This run uses the IHP SG13G2 PDK with a modified .lib file. The gates' delay, capacitance and power values were changed, so the results differ from those of the original IHP SG13G2. The other PDK files (.lef, .gds, wire RC) are unchanged.

===== config.mk =====
export PLATFORM = ihp-sg13g2
export DESIGN_NAME = operand_loader_flat
export DESIGN_NICKNAME = d
export VERILOG_FILES = /design/src/rtl/operand_loader_if.sv /design/src/rtl/operand_loader.sv /design/src/flat_wrapper.sv
export SDC_FILE = /design/constraint.sdc
export NUM_CORES = 1
export LEC_CHECK = 0
export BUFFER_PORTS_ARGS = -buffer_cell sg13g2_buf_2
export CAP_MARGIN = 20
export CORE_MARGIN = 20
export CORE_UTILIZATION = 59
export CTS_BUF_LIST = sg13g2_buf_8 sg13g2_buf_16
export CTS_CLUSTER_SIZE = 7
export DETAILED_ROUTE_END_ITERATION = 6
export LIB_FILES = /design/modified/sg13g2_stdcell_typ_1p20V_25C.lib
export MAX_ROUTING_LAYER = Metal4
export PLACE_DENSITY = 0.92
export SETUP_SLACK_MARGIN = 0.1
export SYNTH_ARGS = -nofsm -noshare
export SYNTH_HDL_FRONTEND = slang
export SYNTH_SLANG_ARGS = --single-unit
export TNS_END_PERCENT = 5

===== constraint.sdc =====
create_clock -name clock -period 4.7 [get_ports clock]
set_input_delay 0.705 -clock clock [delete_from_list [all_inputs] [get_ports clock]]
set_output_delay 0.705 -clock clock [all_outputs]
set_load 0.01 [all_outputs]

===== src/rtl/operand_loader_if.sv =====
// Byte stream from the upstream producer into operand_loader.
// The producer drives valid/data/mode; the loader answers with ready.
interface operand_loader_if;
  logic       in_valid;
  logic [7:0] in_data;
  logic       in_mode;
  logic       in_ready;

  modport master (
    output in_valid,
    output in_data,
    output in_mode,
    input  in_ready
  );

  modport slave (
    input  in_valid,
    input  in_data,
    input  in_mode,
    output in_ready
  );
endinterface


===== src/rtl/operand_loader.sv =====
// Gathers four operand bytes plus a mode bit, kicks the add/subtract control
// FSM with a multi-cycle start, waits for done (or a timeout), then clears it.
module operand_loader #(
  parameter int START_CYCLES = 2,
  parameter int TIMEOUT      = 64
) (
  input  logic                clock,
  input  logic                reset,
  operand_loader_if.slave     in_if,
  output logic [7:0]          A,
  output logic [7:0]          B,
  output logic [7:0]          C,
  output logic [7:0]          D,
  output logic                mode,
  output logic                start,
  input  logic                done,
  output logic                ctl_reset,
  output logic                op_done,
  output logic                err
);

  localparam int SCW = (START_CYCLES < 2) ? 1 : $clog2(START_CYCLES + 1);
  localparam int WCW = (TIMEOUT < 2) ? 1 : $clog2(TIMEOUT + 1);

  localparam logic [1:0] S_COLLECT = 2'd0;
  localparam logic [1:0] S_START   = 2'd1;
  localparam logic [1:0] S_WAIT    = 2'd2;
  localparam logic [1:0] S_CLEAR   = 2'd3;

  logic [1:0]     state;
  logic [1:0]     byte_cnt;
  logic [SCW-1:0] start_cnt;
  logic [WCW-1:0] wait_cnt;
  logic           accept;
  logic           wait_expired;

  assign in_if.in_ready = (state == S_COLLECT) && !reset;
  assign ctl_reset      = reset || (state == S_CLEAR);
  assign accept         = in_if.in_valid && in_if.in_ready;
  // Expiry is judged on the value the counter would take this cycle, so CLEAR lands on w+TIMEOUT.
  assign wait_expired   = (wait_cnt == WCW'(TIMEOUT - 1));

  always_ff @(posedge clock) begin
    if (reset) begin
      state     <= S_COLLECT;
      byte_cnt  <= 2'd0;
      start_cnt <= '0;
      wait_cnt  <= '0;
      A         <= 8'h00;
      B         <= 8'h00;
      C         <= 8'h00;
      D         <= 8'h00;
      mode      <= 1'b0;
      start     <= 1'b0;
      op_done   <= 1'b0;
      err       <= 1'b0;
    end else begin
      op_done <= 1'b0;
      case (state)
        S_COLLECT: begin
          if (accept) begin
            case (byte_cnt)
              2'd0: begin
                A    <= in_if.in_data;
                mode <= in_if.in_mode;
              end
              2'd1:    B <= in_if.in_data;
              2'd2:    C <= in_if.in_data;
              default: D <= in_if.in_data;
            endcase
            byte_cnt <= byte_cnt + 2'd1;
            if (byte_cnt == 2'd3) begin
              state     <= S_START;
              start     <= 1'b1;
              start_cnt <= SCW'(START_CYCLES);
            end
          end
        end

        S_START: begin
          if (start_cnt == SCW'(1)) begin
            start    <= 1'b0;
            wait_cnt <= '0;
            state    <= S_WAIT;
          end else begin
            start_cnt <= start_cnt - SCW'(1);
          end
        end

        S_WAIT: begin
          // done takes priority over a timeout that expires in the same cycle.
          if (done) begin
            op_done <= 1'b1;
            state   <= S_CLEAR;
          end else if (wait_expired) begin
            err   <= 1'b1;
            state <= S_CLEAR;
          end else begin
            wait_cnt <= wait_cnt + WCW'(1);
          end
        end

        S_CLEAR: begin
          state <= S_COLLECT;
        end

        default: begin
          state <= S_COLLECT;
        end
      endcase
    end
  end

endmodule


===== src/flat_wrapper.sv =====
// flat-port wrapper written by rule: the top's interface ports become plain ports
module operand_loader_flat 
#(
  parameter int START_CYCLES = 2,
  parameter int TIMEOUT      = 64
)
  (clock, reset, A, B, C, D, mode, start, done, ctl_reset, op_done, err, in_if_in_valid, in_if_in_data, in_if_in_mode, in_if_in_ready);
  operand_loader_if in_if_i ();
  input  logic clock;
  input  logic reset;
  output logic [7:0] A;
  output logic [7:0] B;
  output logic [7:0] C;
  output logic [7:0] D;
  output logic mode;
  output logic start;
  input  logic done;
  output logic ctl_reset;
  output logic op_done;
  output logic err;
  input wire logic [$bits(in_if_i.in_valid)-1:0] in_if_in_valid;
  input wire logic [$bits(in_if_i.in_data)-1:0] in_if_in_data;
  input wire logic [$bits(in_if_i.in_mode)-1:0] in_if_in_mode;
  output wire logic [$bits(in_if_i.in_ready)-1:0] in_if_in_ready;
  assign in_if_i.in_valid = in_if_in_valid;
  assign in_if_i.in_data = in_if_in_data;
  assign in_if_i.in_mode = in_if_in_mode;
  assign in_if_in_ready = in_if_i.in_ready;
  operand_loader #(.START_CYCLES(START_CYCLES), .TIMEOUT(TIMEOUT)) u_core (.clock(clock), .reset(reset), .in_if(in_if_i), .A(A), .B(B), .C(C), .D(D), .mode(mode), .start(start), .done(done), .ctl_reset(ctl_reset), .op_done(op_done), .err(err));
endmodule

===== ihp-sg13g2_excerpts/config.mk =====
# From ihp-sg13g2/config.mk (excerpt)
# The design's config.mk overrides what is set with ?=.
export DONT_USE_CELLS += \
sg13g2_lgcp_1 \
sg13g2_sighold \
sg13g2_slgcp_1 \
sg13g2_dfrbp_2
export IO_PLACER_V ?= Metal2
export IO_PLACER_H ?= Metal3
export MIN_ROUTING_LAYER    ?= Metal2
export MAX_ROUTING_LAYER    ?= Metal5

===== ihp-sg13g2_excerpts/tech.lef =====
# From ihp-sg13g2/lef/sg13g2_tech.lef (excerpt)
LAYER Metal1
  TYPE ROUTING ;
  DIRECTION HORIZONTAL ;
  PITCH 0.42 ;
  WIDTH 0.16 ;
END Metal1
LAYER Metal2
  TYPE ROUTING ;
  DIRECTION VERTICAL ;
  PITCH 0.48 ;
  WIDTH 0.20 ;
END Metal2
LAYER Metal3
  TYPE ROUTING ;
  DIRECTION HORIZONTAL ;
  PITCH 0.42 ;
  WIDTH 0.20 ;
END Metal3
LAYER Metal4
  TYPE ROUTING ;
  DIRECTION VERTICAL ;
  PITCH 0.48 ;
  WIDTH 0.20 ;
END Metal4
LAYER Metal5
  TYPE ROUTING ;
  DIRECTION HORIZONTAL ;
  PITCH 0.42 ;
  WIDTH 0.20 ;
END Metal5
# From ihp-sg13g2/lef/sg13g2_stdcell.lef (excerpt)
SITE CoreSite
  CLASS CORE ;
  SIZE 0.48 BY 3.78 ;
END CoreSite

===== ihp-sg13g2_excerpts/setRC.tcl =====
# From ihp-sg13g2/setRC.tcl (excerpt)
# kohm/um and pF/um, for estimates until the routed wires are extracted.
set_layer_rc -layer Metal2 -resistance 2.53519E-03 -capacitance 1.69121E-04
set_layer_rc -layer Metal3 -resistance 1.54329E-03 -capacitance 1.82832E-04
set_layer_rc -layer Metal4 -resistance 6.31424E-04 -capacitance 1.66454E-04
set_layer_rc -layer Metal5 -resistance 6.84051E-04 -capacitance 8.57431E-05
set_wire_rc -signal -resistance 2.07259E-03 -capacitance 1.73072E-04
set_wire_rc -clock -resistance 2.48603E-03 -capacitance 1.44812E-04

===== ihp-sg13g2_excerpts/modified/cells.lib =====
/* Modified .lib (not the original IHP SG13G2 values) */
/* An excerpt, not the whole library; the values are the modified ones that the flow read. It holds,
   for a selection of cell families, the type with the most instances after synthesis of the first
   run. Some cells of the worst setup path after synthesis of the first run are included. Delay
   tables are given for some arcs of that path, cut to the rows and columns near its slews and
   loads. Of an arc's conditions, only those that set its delay on the path are kept. Further tables
   are examples, with their first few index points only. Other cells, attributes and tables are
   omitted. */
/* /design/modified/sg13g2_stdcell_typ_1p20V_25C.lib (modified) */
library (sg13g2_stdcell_typ_1p20V_25C) {
  delay_model : table_lookup;
  capacitive_load_unit (1,pf);
  leakage_power_unit : "1pW";
  time_unit : "1ns";
  voltage_unit : "1V";
  input_threshold_pct_fall : 50;
  input_threshold_pct_rise : 50;
  nom_voltage : 1.2;
  output_threshold_pct_fall : 50;
  output_threshold_pct_rise : 50;
  slew_lower_threshold_pct_fall : 20;
  slew_lower_threshold_pct_rise : 20;
  slew_upper_threshold_pct_fall : 80;
  slew_upper_threshold_pct_rise : 80;
  power_lut_template (POWER_7x7ds1) {
    variable_1 : input_transition_time;
    variable_2 : total_output_net_capacitance;
  }
  lu_table_template (TIMING_DELAY_7x7ds1) {
    variable_1 : input_net_transition;
    variable_2 : total_output_net_capacitance;
  }
  power_lut_template (passive_POWER_7x1ds1) {
    variable_1 : input_transition_time;
  }
  cell (sg13g2_a21oi_1) {
    area : 9.072;
    cell_leakage_power : 115.622;
    pin (Y) {
      direction : "output";
      function : "!((A1*A2)+B1)";
      max_capacitance : 0.3;
      internal_power () {
        related_pin : "B1";
        rise_power (POWER_7x7ds1) {
          index_1 ("0.0186, 0.0966, 0.174");
          index_2 ("0.001, 0.0234");
          values ( \
            "0.00377017, 0.0045224", \
            "0.00367024, 0.00410402", \
            "0.00392914, 0.00397532" \
          );
        }
      }
    }
    pin (A1) {
      direction : "input";
      capacitance : 0.00274267;
    }
    pin (A2) {
      direction : "input";
      capacitance : 0.00277504;
    }
    pin (B1) {
      direction : "input";
      capacitance : 0.00261924;
    }
  }
  cell (sg13g2_a22oi_1) {
    area : 10.8486;
    pin (Y) {
      direction : "output";
      function : "!((A1*A2)+(B1*B2))";
      max_capacitance : 0.3;
      timing () {
        related_pin : "B1";
        timing_sense : negative_unate;
        timing_type : combinational;
        when : "(A1 * !A2)";
        cell_rise (TIMING_DELAY_7x7ds1) {
          index_1 ("0.0186, 0.0966");
          index_2 ("0.001, 0.0234");
          values ( \
            "0.0763963, 0.253642", \
            "0.117375, 0.301804" \
          );
        }
      }
    }
    pin (A1) {
      direction : "input";
      capacitance : 0.00282429;
    }
    pin (A2) {
      direction : "input";
      capacitance : 0.00281708;
    }
    pin (B1) {
      direction : "input";
      capacitance : 0.00276446;
    }
    pin (B2) {
      direction : "input";
      capacitance : 0.002744;
    }
  }
  cell (sg13g2_and4_1) {
    area : 14.5152;
    cell_leakage_power : 154.947;
    pin (X) {
      direction : "output";
      function : "(A*B*C*D)";
      max_capacitance : 0.3;
      timing () {
        related_pin : "A";
        timing_sense : positive_unate;
        timing_type : combinational;
        cell_rise (TIMING_DELAY_7x7ds1) {
          index_1 ("0.0186, 0.0966, 0.174");
          index_2 ("0.001, 0.0234");
          values ( \
            "0.144504, 0.249745", \
            "0.182702, 0.288815", \
            "0.2139, 0.321177" \
          );
        }
      }
    }
    pin (A) {
      direction : "input";
      capacitance : 0.00170623;
    }
    pin (B) {
      direction : "input";
      capacitance : 0.00179697;
    }
    pin (C) {
      direction : "input";
      capacitance : 0.00179366;
    }
    pin (D) {
      direction : "input";
      capacitance : 0.00179939;
    }
  }
  cell (sg13g2_buf_1) {
    area : 7.2576;
    cell_leakage_power : 129.071;
    pin (X) {
      direction : "output";
      function : "A";
      max_capacitance : 0.3;
    }
    pin (A) {
      direction : "input";
      capacitance : 0.00194652;
    }
  }
  cell (sg13g2_buf_4) {
    area : 14.5152;
    pin (X) {
      direction : "output";
      function : "A";
      max_capacitance : 1.2;
      timing () {
        related_pin : "A";
        timing_sense : positive_unate;
        timing_type : combinational;
        cell_fall (TIMING_DELAY_7x7ds1) {
          index_1 ("0.0966, 0.174, 0.3294");
          index_2 ("0.001, 0.0936");
          values ( \
            "0.169737, 0.280593", \
            "0.211692, 0.326096", \
            "0.271395, 0.394033" \
          );
        }
      }
    }
    pin (A) {
      direction : "input";
      capacitance : 0.00318385;
    }
  }
  cell (sg13g2_dfrbpq_1) {
    area : 48.9888;
    cell_leakage_power : 587.093;
    pin (Q) {
      direction : "output";
      function : "IQ";
      max_capacitance : 0.3;
      timing () {
        related_pin : "CLK";
        timing_sense : non_unate;
        timing_type : rising_edge;
        cell_rise (TIMING_DELAY_7x7ds1) {
          index_1 ("0.0186, 0.0966, 0.174");
          index_2 ("0.001, 0.0234");
          values ( \
            "0.168817, 0.23928", \
            "0.209394, 0.280478", \
            "0.237116, 0.30807" \
          );
        }
      }
    }
    pin (CLK) {
      direction : "input";
      capacitance : 0.0026312;
      internal_power () {
        rise_power (passive_POWER_7x1ds1) {
          index_1 ("0.0186, 0.0966");
          values ( \
            "0.0127038, 0.0122596" \
          );
        }
      }
    }
    pin (D) {
      direction : "input";
      capacitance : 0.00134864;
    }
    pin (RESET_B) {
      direction : "input";
      capacitance : 0.00483233;
    }
    ff (IQ,IQN) {
      clear : "RESET_B'";
      clocked_on : "CLK";
      next_state : "D";
    }
  }
  cell (sg13g2_inv_1) {
    area : 5.4432;
    cell_leakage_power : 54.8128;
    pin (Y) {
      direction : "output";
      function : "!(A)";
      max_capacitance : 0.3;
    }
    pin (A) {
      direction : "input";
      capacitance : 0.00235131;
    }
  }
  cell (sg13g2_inv_8) {
    area : 18.144;
    pin (Y) {
      direction : "output";
      function : "!(A)";
      max_capacitance : 2.4;
      timing () {
        related_pin : "A";
        timing_sense : negative_unate;
        timing_type : combinational;
        cell_rise (TIMING_DELAY_7x7ds1) {
          index_1 ("0.0186, 0.0966");
          index_2 ("0.001, 0.1872, 0.312");
          values ( \
            "0.0235176, 0.121864, 0.184435", \
            "0.0432714, 0.182902, 0.248004" \
          );
        }
      }
    }
    pin (A) {
      direction : "input";
      capacitance : 0.0184096;
    }
  }
  cell (sg13g2_mux2_1) {
    area : 18.144;
    cell_leakage_power : 206.925;
    pin (X) {
      direction : "output";
      function : "(!S*A0)+(S*A1)";
      max_capacitance : 0.3;
      timing () {
        related_pin : "S";
        timing_sense : negative_unate;
        timing_type : combinational;
        when : "(A0 * !A1)";
        cell_fall (TIMING_DELAY_7x7ds1) {
          index_1 ("0.0966, 0.174, 0.3294");
          index_2 ("0.001, 0.0234, 0.039");
          values ( \
            "0.232189, 0.321296, 0.370232", \
            "0.260909, 0.349857, 0.398994", \
            "0.302106, 0.39118, 0.440182" \
          );
        }
      }
    }
    pin (A0) {
      direction : "input";
      capacitance : 0.00239127;
    }
    pin (A1) {
      direction : "input";
      capacitance : 0.00248076;
    }
    pin (S) {
      direction : "input";
      capacitance : 0.00434327;
    }
  }
  cell (sg13g2_nand2_1) {
    area : 7.2576;
    cell_leakage_power : 135.68;
    pin (Y) {
      direction : "output";
      function : "!(A*B)";
      max_capacitance : 0.3;
      internal_power () {
        related_pin : "B";
        rise_power (POWER_7x7ds1) {
          index_1 ("0.0186, 0.0966");
          index_2 ("0.001, 0.0234");
          values ( \
            "0.00333758, 0.00359002", \
            "0.00307656, 0.0033571" \
          );
        }
      }
    }
    pin (A) {
      direction : "input";
      capacitance : 0.00225103;
    }
    pin (B) {
      direction : "input";
      capacitance : 0.00232293;
    }
  }
  cell (sg13g2_nand4_1) {
    area : 10.8864;
    pin (Y) {
      direction : "output";
      function : "!(A*B*C*D)";
      max_capacitance : 0.3;
      timing () {
        related_pin : "D";
        timing_sense : negative_unate;
        timing_type : combinational;
        cell_fall (TIMING_DELAY_7x7ds1) {
          index_1 ("0.0186, 0.0966, 0.174");
          index_2 ("0.001, 0.0234");
          values ( \
            "0.134389, 0.422642", \
            "0.176246, 0.469776", \
            "0.20493, 0.507766" \
          );
        }
      }
    }
    pin (A) {
      direction : "input";
      capacitance : 0.0022394;
    }
    pin (B) {
      direction : "input";
      capacitance : 0.00234807;
    }
    pin (C) {
      direction : "input";
      capacitance : 0.00236267;
    }
    pin (D) {
      direction : "input";
      capacitance : 0.00233949;
    }
  }
  cell (sg13g2_nor2_1) {
    area : 7.2576;
    cell_leakage_power : 70.485;
    pin (Y) {
      direction : "output";
      function : "!(A+B)";
      max_capacitance : 0.3;
      timing () {
        related_pin : "A";
        timing_sense : negative_unate;
        timing_type : combinational;
        cell_rise (TIMING_DELAY_7x7ds1) {
          index_1 ("0.0186, 0.0966, 0.174");
          index_2 ("0.001, 0.0234");
          values ( \
            "0.0562102, 0.231709", \
            "0.0879182, 0.273414", \
            "0.105147, 0.309803" \
          );
        }
      }
    }
    pin (A) {
      direction : "input";
      capacitance : 0.00334475;
    }
    pin (B) {
      direction : "input";
      capacitance : 0.00321097;
    }
  }
  cell (sg13g2_o21ai_1) {
    area : 9.072;
    cell_leakage_power : 214.022;
    pin (Y) {
      direction : "output";
      function : "!((A1+A2)*B1)";
      max_capacitance : 0.3;
      timing () {
        related_pin : "A1";
        timing_sense : negative_unate;
        timing_type : combinational;
        cell_rise (TIMING_DELAY_7x7ds1) {
          index_1 ("0.0186, 0.0966");
          index_2 ("0.001, 0.0234, 0.039");
          values ( \
            "0.0782046, 0.261644, 0.387251", \
            "0.111558, 0.299557, 0.425496" \
          );
        }
      }
    }
    pin (A1) {
      direction : "input";
      capacitance : 0.00360756;
    }
    pin (A2) {
      direction : "input";
      capacitance : 0.00357444;
    }
    pin (B1) {
      direction : "input";
      capacitance : 0.0034343;
    }
  }
  cell (sg13g2_or3_1) {
    area : 12.7008;
    cell_leakage_power : 162.158;
    pin (X) {
      direction : "output";
      function : "(A+B+C)";
      max_capacitance : 0.3;
      timing () {
        related_pin : "C";
        timing_sense : positive_unate;
        timing_type : combinational;
        cell_fall (TIMING_DELAY_7x7ds1) {
          index_1 ("0.0186, 0.0966");
          index_2 ("0.001, 0.0234, 0.039");
          values ( \
            "0.163328, 0.271672, 0.327364", \
            "0.204892, 0.31418, 0.369432" \
          );
        }
      }
    }
    pin (A) {
      direction : "input";
      capacitance : 0.0025164;
    }
    pin (B) {
      direction : "input";
      capacitance : 0.0024518;
    }
    pin (C) {
      direction : "input";
      capacitance : 0.00233099;
    }
  }
  cell (sg13g2_tiehi) {
    area : 7.2576;
    cell_leakage_power : 48.7755;
    pin (L_HI) {
      direction : "output";
      function : "1";
    }
  }
  cell (sg13g2_xnor2_1) {
    area : 14.5152;
    cell_leakage_power : 204.505;
    pin (Y) {
      direction : "output";
      function : "!(A^B)";
      max_capacitance : 0.3;
      timing () {
        related_pin : "A";
        timing_sense : non_unate;
        timing_type : combinational;
        cell_rise (TIMING_DELAY_7x7ds1) {
          index_1 ("0.0186, 0.0966, 0.174");
          index_2 ("0.001, 0.0234, 0.039");
          values ( \
            "0.0620116, 0.212513, 0.315036", \
            "0.0934091, 0.249185, 0.352122", \
            "0.112914, 0.280858, 0.384685" \
          );
        }
      }
    }
    pin (A) {
      direction : "input";
      capacitance : 0.00477852;
    }
    pin (B) {
      direction : "input";
      capacitance : 0.00432506;
    }
  }
}

# results with the modified .lib
# --- Use of the excerpt's cells after synthesis of the first run ---
synth_cells_by_type:
  columns: ["cell_type", "n", "area_um2"]
  rows:
  - ["nand2_1", 72, 522.5]
  - ["dfrbpq_1", 49, 2400.5]
  - ["a21oi_1", 43, 390.1]
  - ["inv_1", 12, 65.3]
  - ["nor2_1", 11, 79.8]
  - ["o21ai_1", 10, 90.7]
  - ["buf_1", 10, 72.6]
  - ["nand4_1", 7, 76.2]
  - ["a22oi_1", 6, 65.1]
  - ["and4_1", 2, 29.0]
  - ["inv_8", 1, 18.1]
  - ["mux2_1", 1, 18.1]
  - ["buf_4", 1, 14.5]
  - ["xnor2_1", 1, 14.5]
  - ["or3_1", 1, 12.7]
  - ["tiehi", 1, 7.3]
  - ["other types (13)", 27, 352.0]
  - ["all cells", 255, 4229.1]

# --- Slew, load and delay along the worst setup path after synthesis of the first run ---
# No wires, ideal clock.
synth_launch:
  path_type: "input to register"
  input_arrival_ns: 0.7050
synth_path_arcs:
  columns: ["cell_type", "pins", "edges", "in_slew_ns", "fanout", "load_cap_pF", "cell_delay_ns", "t_out_ns"]
  rows:
  - ["or3_1", "C -> X", "fall -> fall", 0.0000, 1, 0.0072, 0.1836, 0.8886]
  - ["buf_8", "A -> X", "fall -> fall", 0.0679, 5, 0.0416, 0.1717, 1.0602]
  - ["inv_8", "A -> Y", "fall -> rise", 0.0553, 6, 0.0222, 0.0462, 1.1064]
  - ["nand4_1", "D -> Y", "rise -> fall", 0.0366, 1, 0.0030, 0.1705, 1.2769]
  - ["buf_4", "A -> X", "fall -> fall", 0.1380, 10, 0.0227, 0.2186, 1.4956]
  - ["a22oi_1", "B1 -> Y", "fall -> rise", 0.0619, 1, 0.0044, 0.1265, 1.6220]
  - ["mux2_1", "S -> X", "rise -> fall", 0.1103, 1, 0.0014, 0.2387, 1.8607]
synth_path_end:
  arrival_time_ns: 1.8607
  required_time_ns: 4.5640
  slack_ns: 2.7032

# results with the modified .lib
==> results of run 1 <==
how the worst max path moves through the flow:
stage | start | to | slack (ns) | depth (start not counted)
4_1_cts | reset | u_core.state[0] | 2.51 | 7
3_5_place_dp | reset | u_core.state[0] | 2.24 | 7
2_1_floorplan | reset | u_core.state[0] | 2.70 | 7
6_report | reset | u_core.state[0] | 2.52 | 7
3_3_place_gp | reset | u_core.state[0] | 2.31 | 7
5_1_grt | reset | u_core.state[0] | 2.34 | 7
cell usage in the layout (no fill, tap or decap):
master	count
or3_1	1
a21oi_1	43
nand2_1	72
a221oi_1	1
nor3_1	2
inv_8	1
and4_1	2
dfrbpq_1	49
nand3_1	3
and3_1	2
nor2b_1	5
nand4_1	7
inv_1	19
nor4_2	4
nand3b_1	1
a21o_1	2
nand2b_1	1
and2_1	1
mux2_1	1
buf_2	50
xnor2_1	1
buf_8	9
nor4_1	2
o21ai_1	10
nor2_1	11
a22oi_1	6
tiehi	49
or2_1	1
buf_1	14
where the power goes:
group	switching [W]	internal [W]	total, W
Sequential	0.00000258	0.000655	0.000657
Combinational	0.0000246	0.0000154	0.0000401
Clock	0.0000982	0.000164	0.000262
Total	0.000125	0.000834	0.000960
per-layer routing:
metal	wire, um	up-vias	part of all wire [%]	global-route usage (%)
Metal1	-	1077	-	-
Metal5	0	-	0	-
Metal2	4447	913	55	19.45
Metal3	3387	56	42	10.70
Metal4	277	0	3.4	0
through the flow:
stage / utilization (%) / total power [W] / setup slack (ns) / hold WS [ns] / instances
finish: 78.27 / 0.0009597 / 2.521 / 0.3507 / 370
floorplan: - / 0.0006905 / 2.703 / 0.3319 / 303
global placement: 74.54 / 0.0007062 / 2.309 / 0.3339 / 354
CTS: 78.27 / 0.0009625 / 2.513 / 0.3543 / 370
global route: 78.27 / 0.0009814 / 2.344 / 0.3680 / 370
detailed placement: 74.54 / 0.0007074 / 2.244 / 0.3385 / 354
final cells by class:
type	count	area share, %
timing repair buffer	64	10.58
clock buffer	9	4.044
multi-input combinational	179	30.56
sequential	49	45.73
tie	49	6.775
clock inverter	7	0.7259
inverter	13	1.590
registers in the layout, summed over array words and instances (netlist names), 2 cells and up:
signal	flops
u_core.start_cnt	2
u_core.D	8
u_core.byte_cnt	2
u_core.state	2
u_core.B	8
u_core.wait_cnt	7
u_core.A	8
u_core.C	8
logic make-up after synthesis:
family / count (synthesis) / share of synthesized area [%]
and+or+nand+nor: 115 / 23.30
muxes: 1 / 0.4290
xor gates and xnor gates: 1 / 0.3432
buffers and inverters: 26 / 5.148
DFF: 49 / 56.76
AOI/OAI and AO/OA: 62 / 13.85
other: 1 / 0.1716
worst max-delay path: stages:
cell,delay (ns)
buf_2,0.11
or3_1,0.37
inv_8,0.08
nand4_1,0.33
buf_1,0.34
a22oi_1,0.18
mux2_1,0.26
==> reports/qor.csv, run 1 <==
stage,metric,value,unit
global_routing,grt_use_total,10.11,%
clock_network,clock-sinks,49,
clock_network,ctsHtreeMaxLevel,3,
floorplanning,io_pins,51,
sta,fin_crit_sh,46.37,%
placement,dp_hpwl,6367,um
sta,fin_crit,2.179,ns
pwr,ir_drop,1.327,mV
sta,finalSetupViolCount,0,
sta,rsz0062_at_grt,no,
logic_synthesis,yosysTopAreaCell,dfrbpq_1,
clock_network,ctsResizeCount,0,
detailed_routing,dr_total_vias,2046,
detailed_routing,wl_per_cell,21.92,um
pwr,p_leak,119.0,nW
hold_path,min_path_cells,2,
global_routing,gr-total-overflow,0,
detailed_routing,dr.pass1.iters,4,
global_routing,antenna_found_initial,0,
run,maxCapViolCount,0,
logic_synthesis,yosys.cell_count.top_type,nand2_1,
worst_setup_path,crit_type,input pin to flop,
cells_and_area,seq_area,2400,um^2
floorplanning,start_util,63.07,%
logic_synthesis,synth_warnings,1,
cells_and_area,nets,378,
sta,slew_headroom,77.29,%
logic_synthesis,yosysTopAreaCellShare,56.76,%
placement,gp_congestion,0.6078,
sta,clock_skew,0.003302,ns
worst_setup_path,crit_required,4.89,ns
worst_setup_path,reg2reg_depth,6,
placement,port_buffers,50,
sta,final.setup.tns,0,ns
cells_and_area,fin_area,5249,um^2
floorplanning,die_area,15540,um^2
worst_setup_path,timing.rr.end,u_core.state[0],
placement,dpl_cell_area,4999,um^2
cells_and_area,layout-drive-gt1-share,17.30,%
pwr,cellPowerDensity,182.8,nW/um^2
detailed_routing,vias_per_cell,5.530,
logic_synthesis,syn_inst,255,
logic_synthesis,yosysSeqAreaShare,56.76,%
floorplanning,core_area,6706,um^2
detailed_routing,ant_nets,0,
global_routing,grt_pass1_wl,12660,um
logic_synthesis,synth_commonest_cells,"72 x nand2_1, 49 x dfrbpq_1, 43 x a21oi_1",
cells_and_area,area_delta_synth_final,24.11,%
clock_network,cts_buffer_depth,2,
worst_setup_path,r2r_slack,2.76,ns
clock_network,cts_setup_buffers,0,
clock_network,cts_made_buffers,9,
logic_synthesis,synth_cell_type_count,29,
hold_path,min_to,u_core.err,
floorplanning,dieHeight,124.7,um
sta,drv_fanout,0,
clock_network,postCtsHoldBufs,0,
detailed_routing,drt-total-wl,8111,um
logic_synthesis,synth_area,4229,um^2
clock_network,ctsRootBufferMaster,buf_8,
logic_synthesis,syn_avg_cell_area,16.59,um^2
floorplanning,rows,21,
logic_synthesis,synthTopCellsByArea,"dfrbpq_1 57%, nand2_1 12%, a21oi_1 9.2%",
clock_network,cts_tree,done,
logic_synthesis,ys_ff_latch,49,
worst_setup_path,rr_startpoint,u_core.state[0],
detailed_routing,remaining_drc_errors,0,
floorplanning,die_w,124.7,um
sta,max_freq,458.9,MHz
sta,slew_viol_final,0,
cells_and_area,multi_input_area,1604,um^2
worst_setup_path,crit_path_max_fanout,8,
global_routing,grt_pass1_vias,2068,
hold_path,min_from,u_core.err,
clock_network,clk_pin_slew,0.05,ns
cells_and_area,diodes,0,
outcome,status,completed,
sta,hold_viol,0,
hold_path,hp-class,flop to flop,
detailed_routing,drt_iter0_drc,93,
floorplanning,tapCellCount,0,
clock_network,worstSkewPairLatency,0.32,ns
logic_synthesis,synthFlopType,dfrbpq_1,
sta,worst_slew_pin_slew,0.5696,ns
global_routing,grt_max_degree,9,
cells_and_area,nFillCells,290,
worst_setup_path,start_kind,input pin,
worst_setup_path,crit_path_end_kind,flop,
worst_setup_path,cp.arrival,2.37,ns
No activity file was read; power rests on OpenSTA's default activity.
==> run 2, diff against run 1 <==
--- a/config.mk
+++ b/config.mk
@@ -5,16 +5,17 @@
 export SDC_FILE = /design/constraint.sdc
 export NUM_CORES = 1
 export LEC_CHECK = 0
+export ABC_AREA = 1
 export BUFFER_PORTS_ARGS = -buffer_cell sg13g2_buf_2
 export CAP_MARGIN = 20
 export CORE_MARGIN = 20
-export CORE_UTILIZATION = 59
+export CORE_UTILIZATION = 49
 export CTS_BUF_LIST = sg13g2_buf_8 sg13g2_buf_16
 export CTS_CLUSTER_SIZE = 7
 export DETAILED_ROUTE_END_ITERATION = 6
 export LIB_FILES = /design/modified/sg13g2_stdcell_typ_1p20V_25C.lib
 export MAX_ROUTING_LAYER = Metal4
-export PLACE_DENSITY = 0.92
+export PLACE_DENSITY = 0.83
 export SETUP_SLACK_MARGIN = 0.1
 export SYNTH_ARGS = -nofsm -noshare
 export SYNTH_HDL_FRONTEND = slang
==> constraint.sdc (replaced) <==
create_clock -name clock -period 1.9 [get_ports clock]
set_input_delay 0.285 -clock clock [delete_from_list [all_inputs] [get_ports clock]]
set_output_delay 0.285 -clock clock [all_outputs]
set_load 0.01 [all_outputs]
# results with the modified .lib
==> run 2 against run 1 <==
Register-to-register slack got worse by 2.6 ns. Synthesized cell count fell by 12%. Clock power is 150% higher. Clock skew about the same. Via count fell by 6.8%. Critical path depth unchanged. Flip-flop and latch count stayed put.
==> reports/qor.csv, run 2 <==
stage,metric,value,unit
outcome,status,completed,
pwr,ir_drop,4.511,mV
logic_synthesis,synthTopCellsByArea,"dfrbpq_1 60%, a21oi_1 10%, o21ai_1 10%",
worst_setup_path,cp.arrival,1.90,ns
global_routing,grt_max_degree,9,
floorplanning,io_pins,51,
clock_network,worstSkewPairLatency,0.30,ns
detailed_routing,ant_nets,0,
logic_synthesis,syn_inst,225,
clock_network,ctsRootBufferMaster,buf_8,
pwr,p_leak,184.0,nW
logic_synthesis,yosysTopAreaCell,dfrbpq_1,
floorplanning,dieHeight,130.2,um
floorplanning,rows,23,
sta,worst_slew_pin_slew,0.4017,ns
pwr,switchingPower,0.0003035,W
global_routing,grt_pass1_vias,1874,
floorplanning,die_w,130.2,um
logic_synthesis,synth_commonest_cells,"49 x dfrbpq_1, 45 x a21oi_1, 44 x o21ai_1",
cells_and_area,fin_area,5160,um^2
pwr,p_seq_share,68.9,%
run,maxCapViolCount,0,
cells_and_area,multi_input_area,1325,um^2
logic_synthesis,yosysSeqAreaShare,60.22,%
cells_and_area,final_cell_mix,"57 x buf_2, 49 x tiehi, 48 x dfrbpq_1, 45 x a21oi_1, 44 x o21ai_1",
pwr,clockPowerShare,27.0,%
detailed_routing,vias_per_cell,5.265,
worst_setup_path,start_kind,flop,
sta,slew_viol_final,0,
sta,clock_skew,0.003152,ns
cells_and_area,diodes,0,
placement,dpl_cell_area,4841,um^2
pwr,p_int,0.002075,W
clock_network,cts_buffer_depth,2,
cells_and_area,area_delta_synth_final,29.45,%
placement,gp_congestion,0.6297,
clock_network,clk_pin_slew,0.05,ns
cells_and_area,nFillCells,381,
logic_synthesis,synth_warnings,1,
global_routing,grt_use_total,8.324,%
detailed_routing,remaining_drc_errors,0,
global_routing,gr-total-overflow,0,
logic_synthesis,yosys.cell_count.top_type,dfrbpq_1,
floorplanning,start_util,51.08,%
detailed_routing,drt-total-wl,7404,um
cells_and_area,nets,370,
pwr,p_comb_share,4.1,%
clock_network,cts_tree,done,
worst_setup_path,critPathLaunch,u_core.wait_cnt[1],
sta,fin_crit_sh,91.35,%
detailed_routing,dr.pass1.iters,4,
floorplanning,core_area,7804,um^2
logic_synthesis,synth_area,3986,um^2
clock_network,clock-sinks,49,
logic_synthesis,ys_ff_latch,49,
sta,finalSetupViolCount,0,
pwr,cellPowerDensity,461.1,nW/um^2
sta,hold_viol,0,
worst_setup_path,crit_path_max_fanout,6,
sta,rsz0062_at_grt,yes,
worst_setup_path,crit_type,flop to flop,
worst_setup_path,rr_startpoint,u_core.wait_cnt[1],
detailed_routing,dr_total_vias,1906,
sta,final.setup.tns,0,ns
cells_and_area,layout-drive-gt1-share,22.10,%
cells_and_area,fin_cells,362,
logic_synthesis,synth_cell_type_count,24,
sta,drv_fanout,0,
clock_network,ctsHtreeMaxLevel,3,
worst_setup_path,crit_required,2.07,ns
detailed_routing,wl_per_cell,20.45,um
placement,dp_cells,337,
sta,slew_headroom,83.98,%
floorplanning,die_area,16950,um^2
placement,port_buffers,50,
logic_synthesis,yosysTopAreaCellShare,60.22,%
pwr,sw_frac_of_total,12.76,%
cells_and_area,seq_area,2402,um^2
hold_path,hp-class,input pin to flop,
global_routing,antenna_found_initial,0,
detailed_routing,drt_iter0_drc,60,
sta,max_freq,576.1,MHz
sta,fin_crit,1.736,ns
logic_synthesis,syn_avg_cell_area,17.72,um^2
floorplanning,tapCellCount,0,
logic_synthesis,synthFlopType,dfrbpq_1,
global_routing,grt_pass1_wl,11610,um
clock_network,postCtsHoldBufs,0,
cells_and_area,final_common_cell,buf_2,
placement,dp_hpwl,5910,um
worst_setup_path,crit_path_end_kind,flop,
clock_network,cts_made_buffers,9,
hold_path,min_from,in_if_in_mode,
[run 2: critical path: stages, from the launching register on]
cell	delay (ns)
dfrbpq_1	0.24
nand2_2	0.14
nor3_2	0.17
nand3_1	0.25
o21ai_1	0.36
nand2_2	0.23
nand2_2	0.08
nor2b_1	0.13
[run 2: layer usage]
layer / part of all wire (%) / wire (um) / up-vias / global-route usage, %
Metal1: - / - / 1025 / -
Metal2: 57 / 4212 / 847 / 16.42
Metal3: 41 / 3006 / 34 / 8.492
Metal4: 2.5 / 184 / 0 / 0
Metal5: 0 / 0 / - / -
[run 2: what timing repair did]
action | CTS | global route
resized for setup | 0 | 1
endpoints found under the hold margin | 0 | 0
setup buffers | 0 | 9
endpoints found under the setup margin | 0 | 21
[run 2: kinds of logic (layout without fill, tap and decap cells)]
| kind of cell | count (synthesis) | count (layout) | share of synthesized area [%] |
|---|---|---|---|
| XOR/XNOR | 1 | 1 | 0.3641 |
| other | 1 | 49 | 0.1821 |
| AO/OA/AOI/OAI | 89 | 89 | 20.25 |
| buffers and inverters | 32 | 121 | 6.372 |
| AND/OR/NAND/NOR | 53 | 53 | 12.61 |
| flip-flops | 49 | 49 | 60.22 |
[run 2: area by class of cell]
cell class / instances / share of cell area, %
Sequential cell: 49 / 46.55
Multi-Input combinational cell: 143 / 25.67
Timing Repair Buffer: 83 / 13.68
Tie cell: 49 / 6.892
Clock buffer: 9 / 4.114
Inverter: 22 / 2.356
Clock inverter: 7 / 0.7384
[run 2: path summary, 6_finish.rpt]
kind,endpoint,slack [ns],cells past startpoint
worst max register to register,u_core.wait_cnt[1],0.16,7
worst min register to register,u_core.start_cnt[1],0.32,1
worst max-delay path,u_core.wait_cnt[1],0.16,7
worst min-delay path,u_core.mode,0.23,3
[run 2: metrics by stage]
step | hold slack (ns) | total power, W | setup WS, ns | utilization [%]
6_report | 0.2330 | 0.002379 | 0.1643 | 66.12
5_1_grt | 0.2296 | 0.002437 | 0.03537 | 66.12
4_1_cts | 0.2238 | 0.002389 | 0.1073 | 65.24
3_5_place_dp | 0.3093 | 0.001761 | 0.09575 | 62.03
3_3_place_gp | 0.3059 | 0.001759 | 0.1736 | 62.03
2_1_floorplan | 0.2843 | 0.001720 | 0.2700 | -
[run 2: power by group through the flow]
stage / clock [W] / sequential (W) / combinational [W]
floorplan: 0 / 0.00167 / 0.0000514
global placement: 0 / 0.00166 / 0.0000941
detailed placement: 0 / 0.00166 / 0.0000965
CTS: 0.000654 / 0.00164 / 0.0000966
global route: 0.000690 / 0.00164 / 0.000109
finish: 0.000642 / 0.00164 / 0.0000980
